## src/rtl/shift_sched_pkg.sv

```systemverilog
// Shared types for the shift scheduler: opcodes, FSM states and opcode helpers.
package shift_sched_pkg;

    typedef enum logic [2:0] {
        OP_LOAD = 3'b000,
        OP_LSL  = 3'b001,
        OP_LSR  = 3'b010,
        OP_ASL  = 3'b011,
        OP_ASR  = 3'b100,
        OP_ROL  = 3'b101,
        OP_ROR  = 3'b110,
        OP_RSVD = 3'b111
    } op_t;

    localparam op_t OP_RESERVED = OP_RSVD;

    typedef enum logic [1:0] {
        ST_IDLE  = 2'd0,
        ST_SHIFT = 2'd1,
        ST_RESP  = 2'd2
    } state_t;

    // Commands that finish without visiting SHIFT.
    function automatic logic is_direct(input op_t op, input logic amt_zero);
        return (op == OP_LOAD) || (op == OP_RESERVED) || amt_zero;
    endfunction

endpackage

```

## src/rtl/shift_step.sv

```systemverilog
// One-bit-position shift of the shared register; combinational, one instance.
module shift_step
    import shift_sched_pkg::*;
#(
    parameter int WIDTH = 4
) (
    input  op_t              i_op,
    input  logic [WIDTH-1:0] i_q,
    output logic [WIDTH-1:0] o_q
);

    always_comb begin
        o_q = i_q;
        case (i_op)
            OP_LSL, OP_ASL: o_q = {i_q[WIDTH-2:0], 1'b0};
            OP_LSR:         o_q = {1'b0, i_q[WIDTH-1:1]};
            OP_ASR:         o_q = {i_q[WIDTH-1], i_q[WIDTH-1:1]};
            OP_ROL:         o_q = {i_q[WIDTH-2:0], i_q[WIDTH-1]};
            OP_ROR:         o_q = {i_q[0], i_q[WIDTH-1:1]};
            default:        o_q = i_q;
        endcase
    end

endmodule

```

## src/rtl/shift_scheduler.sv

```systemverilog
// Two-requester round-robin scheduler driving one shared shift register.
// Define SHIFT_SCHED_ERR_EN to flag reserved opcodes on Rsp_Err.
//
// state    | meaning
// ST_IDLE  | arbitrate and accept one command
// ST_SHIFT | move Q one bit per cycle while the counter runs down
// ST_RESP  | hold the response until the consumer takes it
module shift_scheduler
    import shift_sched_pkg::*;
#(
    parameter int WIDTH = 4,
    parameter int AMT_W = 2
) (
    input  logic             Clock,
    input  logic             Reset_n,
    input  logic             Req0_Valid,
    output logic             Req0_Ready,
    input  logic [2:0]       Req0_Op,
    input  logic [AMT_W-1:0] Req0_Amt,
    input  logic [WIDTH-1:0] Req0_Data,
    input  logic             Req1_Valid,
    output logic             Req1_Ready,
    input  logic [2:0]       Req1_Op,
    input  logic [AMT_W-1:0] Req1_Amt,
    input  logic [WIDTH-1:0] Req1_Data,
    output logic             Rsp_Valid,
    input  logic             Rsp_Ready,
    output logic             Rsp_Id,
    output logic             Rsp_Err,
    output logic [WIDTH-1:0] Q
);

    state_t           r_state;
    state_t           w_next;
    logic [WIDTH-1:0] r_q;
    logic [WIDTH-1:0] w_q_step;
    logic [AMT_W-1:0] r_cnt;
    op_t              r_op;
    logic             r_id;
    logic             r_last;

    logic             w_grant0;
    logic             w_grant1;
    logic             w_accept;
    op_t              w_sel_op;
    logic [AMT_W-1:0] w_sel_amt;
    logic [WIDTH-1:0] w_sel_data;
    logic             w_direct;

    assign w_accept   = w_grant0 | w_grant1;
    assign w_sel_op   = op_t'(w_grant1 ? Req1_Op : Req0_Op);
    assign w_sel_amt  = w_grant1 ? Req1_Amt : Req0_Amt;
    assign w_sel_data = w_grant1 ? Req1_Data : Req0_Data;
    assign w_direct   = is_direct(w_sel_op, (w_sel_amt == '0));

    always_ff @(posedge Clock) begin
        if (!Reset_n) begin
            r_state <= ST_IDLE;
        end else begin
            r_state <= w_next;
        end
    end

    always_comb begin
        w_next = r_state;
        case (r_state)
            ST_IDLE: begin
                if (w_accept) begin
                    w_next = w_direct ? ST_RESP : ST_SHIFT;
                end
            end
            ST_SHIFT: begin
                if (r_cnt == AMT_W'(1)) begin
                    w_next = ST_RESP;
                end
            end
            ST_RESP: begin
                if (Rsp_Ready) begin
                    w_next = ST_IDLE;
                end
            end
            default: w_next = ST_IDLE;
        endcase
    end

    // On a tie the grant goes to whoever was not served last.
    always_comb begin
        w_grant0 = 1'b0;
        w_grant1 = 1'b0;
        if (r_state == ST_IDLE) begin
            if (Req0_Valid && Req1_Valid) begin
                w_grant0 = r_last;
                w_grant1 = ~r_last;
            end else begin
                w_grant0 = Req0_Valid;
                w_grant1 = Req1_Valid;
            end
        end
        Req0_Ready = w_grant0;
        Req1_Ready = w_grant1;
        Rsp_Valid  = (r_state == ST_RESP);
    end

    always_ff @(posedge Clock) begin
        if (!Reset_n) begin
            r_q    <= '0;
            r_cnt  <= '0;
            r_op   <= OP_LOAD;
            r_id   <= 1'b0;
            r_last <= 1'b1;
        end else begin
            if (w_accept) begin
                r_op <= w_sel_op;
                r_id <= w_grant1;
                if (w_sel_op == OP_LOAD) begin
                    r_q <= w_sel_data;
                end
                if (!w_direct) begin
                    r_cnt <= w_sel_amt;
                end
            end
            if (r_state == ST_SHIFT) begin
                r_q   <= w_q_step;
                r_cnt <= r_cnt - 1'b1;
            end
            if ((r_state == ST_RESP) && Rsp_Ready) begin
                r_last <= r_id;
            end
        end
    end

`ifdef SHIFT_SCHED_ERR_EN
    logic r_err;

    always_ff @(posedge Clock) begin
        if (!Reset_n) begin
            r_err <= 1'b0;
        end else if (w_accept) begin
            r_err <= (w_sel_op == OP_RESERVED);
        end
    end

    assign Rsp_Err = r_err;
`else
    assign Rsp_Err = 1'b0;
`endif

    shift_step #(
        .WIDTH (WIDTH)
    ) u_shift_step (
        .i_op (r_op),
        .i_q  (r_q),
        .o_q  (w_q_step)
    );

    assign Q      = r_q;
    assign Rsp_Id = r_id;

endmodule

```

## config.mk

```make
export PLATFORM = asap7
export DESIGN_NAME = shift_scheduler
export DESIGN_NICKNAME = d
export VERILOG_FILES = /design/src/rtl/shift_sched_pkg.sv /design/src/rtl/shift_step.sv /design/src/rtl/shift_scheduler.sv
export SDC_FILE = /design/constraint.sdc
export NUM_CORES = 1
export LEC_CHECK = 0
export ABC_AREA = 1
export BUFFER_PORTS_ARGS = -buffer_cell BUFx2_ASAP7_75t_R
export CAP_MARGIN = 20
export CORE_MARGIN = 2
export CORE_UTILIZATION = 35
export CORNER = BC
export CTS_BUF_LIST = BUFx4_ASAP7_75t_R BUFx8_ASAP7_75t_R BUFx16f_ASAP7_75t_R
export CTS_CLUSTER_DIAMETER = 25
export DETAILED_ROUTE_END_ITERATION = 12
export HOLD_SLACK_MARGIN = 5.0
export PLACE_DENSITY = 0.65
export SLEW_MARGIN = 40
export SYNTH_ARGS = -nofsm -noshare
export SYNTH_HDL_FRONTEND = slang
export SYNTH_HIERARCHICAL = 1
export SYNTH_MINIMUM_KEEP_SIZE = 0
export SYNTH_SLANG_ARGS = --single-unit
```

## constraint.sdc

```tcl
# times in ps, capacitances in fF
create_clock -name Clock -period 370 [get_ports Clock]
set_input_delay 55.5 -clock Clock [delete_from_list [all_inputs] [get_ports Clock]]
set_output_delay 55.5 -clock Clock [all_outputs]
set_load 2 [all_outputs]
```

==> Yosys cells after proc, flatten, opt, wreduce, memory -nomap -nowiden <==
Index checks and enable logic that the tools add are counted.
{ "word_totals": {"regBits": 13, "output_inout_bits": 9, "elab_cells": 60} }
{ "op_classes": {"add_sub_neg": 1, "n_eq_ne": 17, "muxes": 19, "n_bitwise": 2, "reduce_logical": 14} }
{ "op_table": {"columns": ["cell", "count"], "rows": [
  ["$pmux 4 s5", 1],
  ["$mux 2", 8],
  ["$mux 4", 4],
  ["$eq 3x3->1 const B", 4],
  ["$eq 3x2->1 const B", 2],
  ["$ne 2x2->1 const B", 3],
  ["$ne 6x1->1 const B", 1],
  ["$pmux 2 s3", 1],
  ["$reduce_and 3->1", 2],
  ["$ne 5x1->1 const B", 1],
  ["$eq 2x1->1 const B", 2],
  ["$logic_not 2->1", 2],
  ["$mux 1", 4],
  ["$ne 2x1->1 const B", 2],
  ["$reduce_and 4->1", 1],
  ["$reduce_bool 2->1", 2],
  ["$eq 3x1->1 const B", 1],
  ["$logic_not 3->1", 1],
  ["$mux 3", 1],
  ["$eq 2x2->1 const B", 1],
  ["$logic_and 1x1->1", 2],
  ["$logic_or 1x1->1", 2],
  ["$reduce_and 2->1", 1],
  ["$reduce_or 2->1", 1],
  ["other kinds (3)", 3]
]} }

==> Longest topological paths before layout <==
Gate-level depths: netlist (run 1).
{ "logic_depth": {"word_depth": 10, "ltp_mapped": 12, "mapped_depth_nobuf": 11} }

==> Cells and area by module <==
The synthesis (run 1) kept the hierarchy.
{ "by_module_without_submodules": {"columns": ["module", "n_inst", "cells_per_inst", "area_per_inst_um2", "seq_area_each_um2"], "rows": [
  ["shift_scheduler", 1, 144, 15.732, 3.791],
  ["shift_step", 1, 36, 3.980, 0.000]
]} }

==> Least setup slack after synthesis (run 1) <==
Ideal clock, no wire load.
{ "synth_path": {"path_type": "input port to flip-flop", "from": "in Req1_Valid", "to": "reg r_q[0], in the netlist Q[0]", "arrival_time_ps": 206.5, "path_slack_ps": 153.9, "cell_stages": 10, "path_cell_list": "INVx1 AOI21x1 BUFx3 NAND2x2 OAI21x1 OR4x1 NAND2x2 INVx4 NOR2x1 NOR2x1"} }
{ "synth_between": {"elab_chain_len": 7, "elab_cells_between_ends": 15, "cone_classes": "mux: 9; bitwise: 1; reduce/logical: 5"} }
{ "synth_lines": {"columns": ["item", "line", "source"], "rows": [
  ["start: declaration", "shift_scheduler.sv:21", "input logic Req1_Valid,"],
  ["$logic_and 1x1->1", "shift_scheduler.sv:91", "if (Req0_Valid && Req1_Valid) begin"],
  ["$mux 1", "shift_scheduler.sv:91", null],
  ["$mux 1", "shift_scheduler.sv:90", "if (r_state == ST_IDLE) begin"],
  ["$mux 3 or $mux 4 (tied branches)", "shift_scheduler.sv:51, shift_scheduler.sv:53", null],
  ["$logic_not 3->1 or $mux 4 (tied branches)", "shift_scheduler.sv:115", "if (w_sel_op == OP_LOAD) begin"],
  ["$reduce_bool 2->1 (no source line) or $mux 4 (tied branches)", null, null],
  ["$reduce_and 3->1 (no source line) or $mux 4 (tied branches)", null, null],
  ["end signal: assignment", "shift_scheduler.sv:116", "r_q <= w_sel_data;"],
  ["end signal: assignment", "shift_scheduler.sv:123", "r_q <= w_q_step;"],
  ["end: declaration", "shift_scheduler.sv:35", "logic [WIDTH-1:0] r_q;"]
]} }
Several ways; a longest one is shown, not always the timed one. The select of a mux whose other input is x is not followed.
A chain may end at the register's enable or synchronous reset.

==> Worst setup path in the final report (run 1) <==
{ "layout_path": {"from": "reg r_last", "to": "out Req1_Ready"} }
{ "layout_between": {"elab_chain_len": 3} }
{ "layout_lines": {"columns": ["item", "line", "source"], "rows": [
  ["start: declaration", "shift_scheduler.sv:40", "logic r_last;"],
  ["start signal: assignment", "shift_scheduler.sv:127", "r_last <= r_id;"],
  ["$not 1->1", "shift_scheduler.sv:93", "w_grant1 = ~r_last;"],
  ["$mux 1", "shift_scheduler.sv:91", null],
  ["$mux 1", "shift_scheduler.sv:90", null],
  ["end: declaration", "shift_scheduler.sv:22", "output logic Req1_Ready,"]
]} }
Every way passes these cells.

==> out/metrics.csv, run 1 <==
stage,metric,value,unit
layout,Post-Layout Cell Count,260,
drt,Avg WL per Cell,1.45,um
timing,Setup TNS,0,ps
yosys,asr flop ratio synth,0,%
layout,antenna cell count,0,
clock_network,H-tree Lvls,1,
critical_path,Worst R2R Start,r_last,
worst_hold_path,WHS Endpoint,r_state[1],
timing,RSZ-0062 raised after global routing,false,
clock_network,CTS tree,done,
drt,final WL,376,um
power_and_ir_drop,PD cells,18200,mW/mm2
die,I/O pins,32,
yosys,Yosys top cell area share,19.2,%
yosys,Post-Synthesis Cells,180,
placed_design,Cells after DPL,256,
timing,Tightest Pin Transition,85.2,ps
critical_path,R2R setup slack,135,ps
drt,Starting DRT DRC Count,22,
yosys,most frequent cells after synthesis,"INVx1, NOR2x1, OAI21x1",
clock_network,Clock Latency Late Sink,37,ps
drt,DRC,0,
timing,"Min Clock Period, post-route",256,ps
yosys,"Distinct cells, synth",27,
critical_path,crit path kind,reg -> out,
global_route,first-pass GRT wire length,646,um
timing,clk_skew,1.03,ps
die,die area,132,um2
die,Starting Density,36.3,%
yosys,Netlist Area Pre-Place,19.7,um2
clock_network,clock slew at reported path FFs,13,ps
placed_design,Port Buffers,30,
power_and_ir_drop,total power,413,uW
clock_network,clock tree buffer depth,2,
yosys,Syn Area/Cell,0.110,um2
placed_design,placer congestion estimate,0.515,
yosys,top-count cell post-synth,INVx1,
critical_path,Reg2Reg Depth,10,
yosys,Main synth FF type,DFFHQNx1,
timing,Pins Over Slew Limit,0,
power_and_ir_drop,Switching Fraction,50.0,%
critical_path,CP required,315,ps
yosys,Syn Nets,203,
power_and_ir_drop,Pleak,12.6,nW
die,core box area,54.3,um2
timing,final hold vios,0,
critical_path,CP peak stage delay,49,ps
layout,"Core Util, Final",41.8,%
layout,FILL cells,293,
layout,Final #Nets,230,
clock_network,CTS Hold Buffers Added,0,
yosys,number of synthesized register bits,13,
yosys,yosys warns,33,
critical_path,CP startpoint,r_last,
yosys,post-synthesis sequential area ratio,19.2,%
drt,First-pass DRT Iterations,2,
die,FP Rows,27,
clock_network,Clk Tree Root Cell,BUFx4,
global_route,GRT Util Overall,3.59,%
drt,ANT nets after route,0,
clock_network,post-CTS sizing,0,
timing,Max-slew headroom,73.4,%
power_and_ir_drop,NetSw,206,uW
critical_path,"Cell Chain, Critical Path",INVx1 -> AOI21x1 -> NAND2x2 -> INVx3 -> BUFx2,
drt,vias,1438,
run,max cap viols,0,
critical_path,FF-to-FF End,r_cnt[1],
critical_path,Buf/Inv on CP,3,
worst_hold_path,Hold Path Depth,4,
critical_path,CP Data Arrival Time,201,ps
worst_hold_path,Hold Crit Class,in -> reg,
worst_hold_path,min-delay src,Rsp_Ready,
critical_path,Slowest cell on crit path,DFFHQNx1,
drt,Vias/cell,5.53,
critical_path,CP top delay family,flip-flops,
yosys,cell taking the most area after synthesis,DFFHQNx1,
placed_design,dpl hpwl,330,um
timing,max frequency,3900,MHz
critical_path,crit end category,primary output,
timing,Final Cycle Share,69.3,%
clock_network,CTS buffer count,3,
critical_path,Critical Path Fanout Max,10,
timing,Final setup viols,0,
run_status,status,"complete, no violations",
yosys,top post-synthesis cells by area,"DFFHQNx1, OAI21x1, NOR2x1",
power_and_ir_drop,Worst IR Drop VDD,3.68,mV
power_and_ir_drop,Reg power frac,24.0,%
die,die width,11.5,um
clock_network,TritonCTS Sinks,13,
global_route,pin count of the biggest net entering global routing,12,
layout,P&R area growth vs syn,15.1,%
die,Die Ht,11.5,um
global_route,GRT overflow,0,
critical_path,Startpoint Class,flip-flop,
global_route,vias in the first global route,1446,
power_and_ir_drop,clock network power share,10.7,%
power_and_ir_drop,Pint,207,uW
layout,fraction of layout cells with a size suffix above 1,25.2,%
clock_network,setup bufs post-CTS,0,
power_and_ir_drop,combinational share of power,65.2,%
==> cell type report <==
class	count	area (um2)	area share, %
Inverter	37	1.78	7.84
Sequential cell	13	3.79	16.7
Clock buffer	4	0.408	1.80
Tie cell	1	0.0437	0.193
Timing Repair Buffer	30	2.19	9.64
Multi-Input combinational cell	121	12.9	56.9
Tap cell	54	1.57	6.94
==> state kept, by name, indices dropped and copies added (netlist names) <==
signal and cells:
Rsp_Id 1, r_last 1, r_op 3, Q 4
r_cnt 2, r_state 2
==> cell usage in the layout (no fill, tap or decap) <==
cell	count
INVx1	33
BUFx2	30
NOR2x1	24
OAI21x1	23
AO21x1	14
DFFHQNx1	13
NAND2x1	13
AND3x1	10
NAND3x1	10
AOI21x1	9
OA21x2	6
NAND2x2	5
BUFx4	4
AOI211x1	2
AND2x4	1
INVx3	1
INVx2	1
OR4x1	1
INVx4	1
OA211x2	1
AND2x2	1
OR3x1	1
TIELOx1	1
INVx6	1
==> power by group through the flow <==
stage	Clock, mW	Combinational, mW	Sequential (mW)
after floorplan	0	0.269	0.0967
after global placement	0	0.271	0.101
after detailed placement	0	0.272	0.101
after CTS	0.0449	0.272	0.0994
after global routing	0.0462	0.284	0.101
final	0.0444	0.269	0.0993
==> worst max-delay path by stage <==
stage	endpoint	slack (ps)	cells after the start
6_report	Req1_Ready	114	5
4_1_cts	Req1_Ready	113	5
3_3_place_gp	r_cnt[1]	112	11
5_1_grt	Req1_Ready	107	5
3_5_place_dp	r_cnt[1]	110	11
2_1_floorplan	Q[0]	154	10
==> kinds of logic (layout without fill, tap and decap cells) <==
family / Yosys count / after routing / share of synthesized area, %
AOI/OAI and AO/OA: 55 / 55 / 30.6
buffers and inverters: 45 / 71 / 15.1
and+or+nand+nor: 66 / 66 / 34.8
DFF: 13 / 13 / 19.2
other: 1 / 1 / 0.222
==> worst reg2reg max path, stage by stage, from the launching register on <==
cell and delay [ps]:
DFFHQNx1 49, INVx1 11, AOI21x1 40, NAND2x2 32, OAI21x1 25, OAI21x1 15, INVx1 10, OAI21x1 11
OAI21x1 15, NOR2x1 11, NOR2x1 9
==> routing by layer <==
layer  GRT usage (%)  wire length, um
M7                 0                0
M6                 0                0
M5              1.59               25
M2              7.53              151
M3              6.68              165
M4              1.81               33
==> stage by stage <==
stage / area [um2] / setup WS, ps / hold slack (ps)
after global routing: 22.7 / 107 / 43.0
after detailed placement: 22.3 / 110 / 53.2
final: 22.7 / 114 / 42.5
after floorplan: 19.7 / 154 / 50.7
after CTS: 22.7 / 113 / 42.3
after global placement: 22.3 / 112 / 52.9
Power figures use the tool's default switching activity.
==> inputs of run 2 (changes only) <==
Clock period 370 ps to 244 ps, I/O delays scaled along.
==> run 2 against run 1 <==
Against the previous run:
- clock skew is essentially flat
- sequential power grew 46%
- sequential cell count is the same
- combinational power grew 56%
==> out/metrics.csv, run 2 (synthesized netlist as in run 1, its figures left out) <==
stage,metric,value,unit,change
drt,vias,1450,,"was 1,438"
power_and_ir_drop,PD cells,27600,mW/mm2,"was 18,200 mW/mm2"
layout,Final #Nets,233,,was 230
clock_network,Clk Tree Root Cell,BUFx4,,unchanged
layout,fin area,22.9,um2,was 22.7 um2
drt,Avg WL per Cell,1.46,um,was 1.45 um
critical_path,crit path kind,reg -> reg,,was reg -> out
power_and_ir_drop,Pleak,12.9,nW,was 12.6 nW
timing,Pins Over Slew Limit,0,,unchanged
critical_path,Critical Path Fanout Max,11,,was 10
critical_path,CP peak stage delay,45,ps,was 49 ps
timing,max frequency,4680,MHz,
drt,DR WL M3,170,um,was 165 um
critical_path,CP endpoint,r_state[1],,was Req1_Ready
critical_path,CP Data Arrival Time,241,ps,was 201 ps
clock_network,clock tree buffer depth,2,,unchanged
die,I/O pins,32,,unchanged
clock_network,TritonCTS Sinks,13,,unchanged
timing,final hold vios,0,,unchanged
placed_design,Port Buffers,30,,unchanged
drt,Highest Signal Layer,M5,,unchanged
critical_path,"Cell Chain, Critical Path",AND2x4 -> INVx2 -> AO21x1 -> INVx1 -> OA211x2 -> OAI21x1 -> AOI21x1,,was INVx1 -> AOI21x1 -> NAND2x2 -> INVx3 -> BUFx2
timing,"Min Clock Period, post-route",214,ps,
critical_path,R2R setup slack,30,ps,was 135 ps
drt,WL M2,151,um,unchanged
drt,Starting DRT DRC Count,23,,was 22
layout,max reg flops,4,,unchanged
layout,P&R area growth vs syn,16.4,%,was 15.1%
clock_network,CTS Hold Buffers Added,0,,unchanged
global_route,pin count of the biggest net entering global routing,12,,unchanged
critical_path,CP startpoint,r_state[0],,was r_last
power_and_ir_drop,total power,633,uW,was 413 uW
layout,antenna cell count,0,,unchanged
drt,First-pass DRT Iterations,2,,unchanged
die,core box area,54.3,um2,unchanged
timing,Setup TNS,0,ps,unchanged
layout,"commonest non-fill, non-tap cells in the layout","INVx1, BUFx2, NOR2x1",,unchanged
die,die area,132,um2,unchanged
drt,ANT nets after route,0,,unchanged
clock_network,clock slew at reported path FFs,13,ps,about the same
timing,Tightest Pin Transition,63.7,ps,was 85.2 ps
critical_path,FF-to-FF End,r_state[1],,was r_cnt[1]
drt,wire length on M4,33,um,unchanged
layout,fraction of layout cells with a size suffix above 1,26.3,%,was 25.2%
critical_path,Worst R2R Start,r_state[0],,was r_last
drt,Vias/cell,5.51,,was 5.53
clock_network,post-CTS sizing,0,,unchanged
placed_design,placer congestion estimate,0.521,,was 0.515
clock_network,CTS tree,done,,unchanged
run,max cap viols,0,,unchanged
drt,DRC,0,,unchanged
layout,FILL cells,332,,was 293
timing,Max-slew headroom,80.1,%,was 73.4%
global_route,vias in the first global route,1443,,"was 1,446"
clock_network,H-tree Lvls,1,,unchanged
drt,final WL,384,um,was 376 um
placed_design,dpl hpwl,340,um,was 330 um
layout,"Core Util, Final",42.2,%,was 41.8%
critical_path,Reg2Reg Depth,7,,was 10
critical_path,CP required,272,ps,was 315 ps
placed_design,Placed Area,22.5,um2,was 22.3 um2
critical_path,Startpoint Class,flip-flop,,unchanged
critical_path,Slowest cell on crit path,DFFHQNx1,,unchanged
layout,"commonest non-fill, non-tap cell in the layout",INVx1,,unchanged
timing,worst hold slack,23.6,ps,was 42.5 ps
run_status,status,"complete, no violations",,unchanged
timing,Final setup viols,0,,unchanged
timing,clk_skew,1.05,ps,was 1.03 ps
power_and_ir_drop,Worst IR Drop VDD,3.80,mV,was 3.68 mV
timing,RSZ-0062 raised after global routing,false,,unchanged
global_route,first-pass GRT wire length,622,um,was 646 um
clock_network,Clock Latency Late Sink,37,ps,about the same
die,FP Rows,27,,unchanged
die,Die Ht,11.5,um,unchanged
die,Starting Density,36.3,%,unchanged
critical_path,crit end category,flip-flop,,was primary output
clock_network,CTS buffer count,3,,unchanged
die,die width,11.5,um,unchanged
global_route,GRT overflow,0,,unchanged
global_route,GRT Util Overall,3.55,%,was 3.59%
worst_hold_path,Hold Crit Class,in -> reg,,unchanged
clock_network,setup bufs post-CTS,0,,unchanged
timing,Final Cycle Share,87.5,%,
[run 2: cell types whose count changed in the layout (fill, tap and decap cells not counted), sizes merged]
cell	delta
BUF	+3
[run 2: through the flow]
| step | setup WS [ps] | instances |
|---|---|---|
| 3_5_place_dp | 26.5 | 259 |
| 5_1_grt | 21.2 | 263 |
| 4_1_cts | 30.4 | 263 |
| 3_3_place_gp | 30.1 | 259 |
| 6_report | 30.4 | 263 |
| 2_1_floorplan | 32.5 | 180 |
[run 2: layout make-up]
class,count,area [um2],area share [%]
multi-input cells,121,12.9,56.2
flip-flops and latches,13,3.79,16.5
repair buffers,33,2.45,10.7
inverters,37,1.78,7.75
well taps,54,1.57,6.86
clock buffers,4,0.408,1.78
tie cells,1,0.0437,0.191
[run 2: worst min path at each step]
stage | from | endpoint | slack (ps) | cells past startpoint
after CTS | Rsp_Ready | r_state[1] | 23 | 4
after detailed placement | Q[3] | Q[3] | 53 | 3
final | Rsp_Ready | r_state[1] | 24 | 4
after floorplan | Reset_n | r_state[0] | 41 | 2
after global placement | r_cnt[1] | r_cnt[1] | 52 | 3
after global routing | Rsp_Ready | r_state[1] | 24 | 4
[run 2: critical path, delay by kind of cell (launching register included)]
kind / cells / cell delay, ps
AOI/OAI and AO/OA: 4 / 80
buffers and inverters: 2 / 48
DFF: 1 / 45
and+or+nand+nor: 1 / 27
[run 2: routing by layer]
metal,GRT usage (%),vias up
M3,6.72,61
M1,-,631
M2,7.07,737
M5,1.95,0
M6,0,0
M7,0,-
M4,1.66,21
[run 2: report_power, final]
group | switching [mW] | leakage, nW | internal [mW]
clock | 0.0280 | 0.304 | 0.0390
combinational | 0.272 | 10.5 | 0.149
sequential | 0.0145 | 2.07 | 0.131
==> inputs of run 3 (changes only) <==
Settings changed: CORE_MARGIN 2 to default.
==> run 3 against run 2 <==
Against the previous run:
- fmax up 1.7%
- setup slack better by 3.6 ps
- sequential cell count stayed put
- critical path type unchanged
- sequential share of layout area fell by 0.063 points
- worst hold slack got worse by 0.29 ps
- critical endpoint is now Q[2]
- die area fell by 32%
- final cell count increased by 0.38%
- clock skew up 0.24 ps
==> out/metrics.csv, run 3 (synthesized netlist as in run 1, its figures left out) <==
stage,metric,value,unit,change
run_status,status,"complete, no violations",,unchanged
layout,Final #Nets,234,,was 233
critical_path,CP Data Arrival Time,245,ps,was 241 ps
die,FP Rows,27,,unchanged
global_route,first-pass GRT wire length,616,um,was 622 um
clock_network,CTS Hold Buffers Added,0,,unchanged
critical_path,Critical Path Fanout Max,11,,unchanged
critical_path,crit path kind,reg -> reg,,unchanged
die,Die Ht,9.50,um,was 11.5 um
power_and_ir_drop,Switching Fraction,49.5,%,was 49.6%
critical_path,Startpoint Class,flip-flop,,unchanged
placed_design,placer congestion estimate,0.489,,was 0.521
critical_path,crit end category,flip-flop,,unchanged
power_and_ir_drop,Reg power frac,22.8,%,was 23.0%
worst_hold_path,Hold Crit Class,in -> reg,,unchanged
die,Starting Density,36.3,%,unchanged
die,core box area,54.3,um2,unchanged
power_and_ir_drop,Pint,322,uW,was 319 uW
clock_network,Clk Tree Root Cell,BUFx4,,unchanged
layout,fin area,23.0,um2,was 22.9 um2
power_and_ir_drop,PD cells,27700,mW/mm2,"was 27,600 mW/mm2"
run,max cap viols,0,,unchanged
drt,vias,1449,,"was 1,450"
layout,"Core Util, Final",42.4,%,was 42.2%
layout,max reg flops,4,,unchanged
clock_network,CTS tree,done,,unchanged
global_route,pin count of the biggest net entering global routing,12,,unchanged
critical_path,"Cell Chain, Critical Path",AND2x4 -> INVx2 -> OAI21x1 -> OAI21x1 -> OR4x1 -> NAND2x2 -> INVx4 -> NOR2x1 -> NOR2x1,,was AND2x4 -> INVx2 -> AO21x1 -> INVx1 -> OA211x2 -> OAI21x1 -> AOI21x1
layout,"commonest non-fill, non-tap cell in the layout",INVx1,,unchanged
power_and_ir_drop,total power,638,uW,was 633 uW
drt,DRC,0,,unchanged
clock_network,setup bufs post-CTS,0,,unchanged
timing,"Min Clock Period, post-route",210,ps,was 214 ps
power_and_ir_drop,Worst IR Drop VDD,5.43,mV,was 3.80 mV
placed_design,Placed Area,22.6,um2,was 22.5 um2
placed_design,Port Buffers,30,,unchanged
clock_network,post-CTS sizing,0,,unchanged
power_and_ir_drop,clock network power share,10.6,%,about the same
timing,Setup TNS,0,ps,unchanged
clock_network,TritonCTS Sinks,13,,unchanged
global_route,GRT Util Overall,5.34,%,was 3.55%
placed_design,dpl hpwl,308,um,was 340 um
clock_network,CTS buffer count,3,,unchanged
die,I/O pins,32,,unchanged
drt,Avg WL per Cell,1.36,um,was 1.46 um
timing,Pins Over Slew Limit,0,,unchanged
drt,final WL,359,um,was 384 um
layout,fraction of layout cells with a size suffix above 1,26.7,%,was 26.3%
power_and_ir_drop,Pleak,12.9,nW,about the same
clock_network,clock tree buffer depth,2,,unchanged
timing,RSZ-0062 raised after global routing,false,,unchanged
global_route,GRT overflow,0,,unchanged
timing,final hold vios,0,,unchanged
die,die width,9.50,um,was 11.5 um
timing,clk_skew,1.29,ps,was 1.05 ps
critical_path,Slowest cell on crit path,DFFHQNx1,,unchanged
timing,Final Cycle Share,86.0,%,was 87.5%
timing,Tightest Pin Transition,61.4,ps,was 63.7 ps
power_and_ir_drop,combinational share of power,66.6,%,was 66.4%
clock_network,clock slew at reported path FFs,14,ps,was 13 ps
drt,First-pass DRT Iterations,2,,unchanged
layout,antenna cell count,0,,unchanged
die,die area,90.3,um2,was 132 um2
layout,FILL cells,304,,was 332
layout,P&R area growth vs syn,16.9,%,was 16.4%
clock_network,H-tree Lvls,1,,unchanged
global_route,vias in the first global route,1507,,"was 1,443"
timing,Final setup viols,0,,unchanged
power_and_ir_drop,NetSw,316,uW,was 314 uW
timing,Max-slew headroom,80.8,%,was 80.1%
drt,Vias/cell,5.49,,was 5.51
layout,"commonest non-fill, non-tap cells in the layout","INVx1, BUFx2, NOR2x1",,unchanged
critical_path,CP peak stage delay,45,ps,about the same
drt,Starting DRT DRC Count,10,,was 23
clock_network,Clock Latency Late Sink,37,ps,about the same
drt,ANT nets after route,0,,unchanged
timing,max frequency,4760,MHz,was 4680 MHz
critical_path,CP required,280,ps,was 272 ps
## run 3: through the flow
stage                     hold slack, ps  worst slack (ps)  instances
final                               23.3              34.1        264
after global routing                24.4              25.6        264
after CTS                           23.3              34.3        264
after detailed placement            53.4              28.5        260
after global placement              52.5              31.5        260
after floorplan                     40.9              32.5        180
## run 3: final timing paths
| path | start | end | slack, ps | depth (start not counted) |
|---|---|---|---|---|
| setup / recovery | r_state[0] | Q[2] | 34 | 9 |
| hold / removal | Rsp_Ready | r_state[1] | 23 | 4 |
| setup reg to reg | r_state[0] | Q[2] | 34 | 9 |
| hold reg to reg | r_cnt[1] | r_state[0] | 54 | 2 |
## run 3: layout make-up
cell class | instances | area, um2 | share of cell area [%]
flip-flops and latches | 13 | 3.79 | 16.5
clock buffers | 4 | 0.408 | 1.77
inverters | 37 | 1.78 | 7.72
multi-input cells | 121 | 12.9 | 56.0
well taps | 54 | 1.57 | 6.84
repair buffers | 34 | 2.54 | 11.0
tie cells | 1 | 0.0437 | 0.190
## run 3: metal layers
layer  up-vias  track usage (%)  wire (um)
M1         633                -          -
M2         750             10.9        143
M7           -                0          0
M6           0                0          0
M5           0             2.30         18
M3          44             10.6        170
M4          22             2.20         26
## run 3: power by group through the flow
stage / registers [mW] / logic, mW / clock network (mW)
2_1_floorplan: 0.147 / 0.408 / 0
3_3_place_gp: 0.148 / 0.426 / 0
3_5_place_dp: 0.149 / 0.427 / 0
4_1_cts: 0.146 / 0.428 / 0.0677
5_1_grt: 0.147 / 0.448 / 0.0701
6_report: 0.146 / 0.425 / 0.0677
## run 3: critical path, delay by kind of cell (launching register included)
| family | cells | cell delay [ps] |
|---|---|---|
| AOI/OAI and AO/OA | 2 | 34 |
| and+or+nand+nor | 5 | 97 |
| DFF | 1 | 45 |
| buffers and inverters | 2 | 30 |
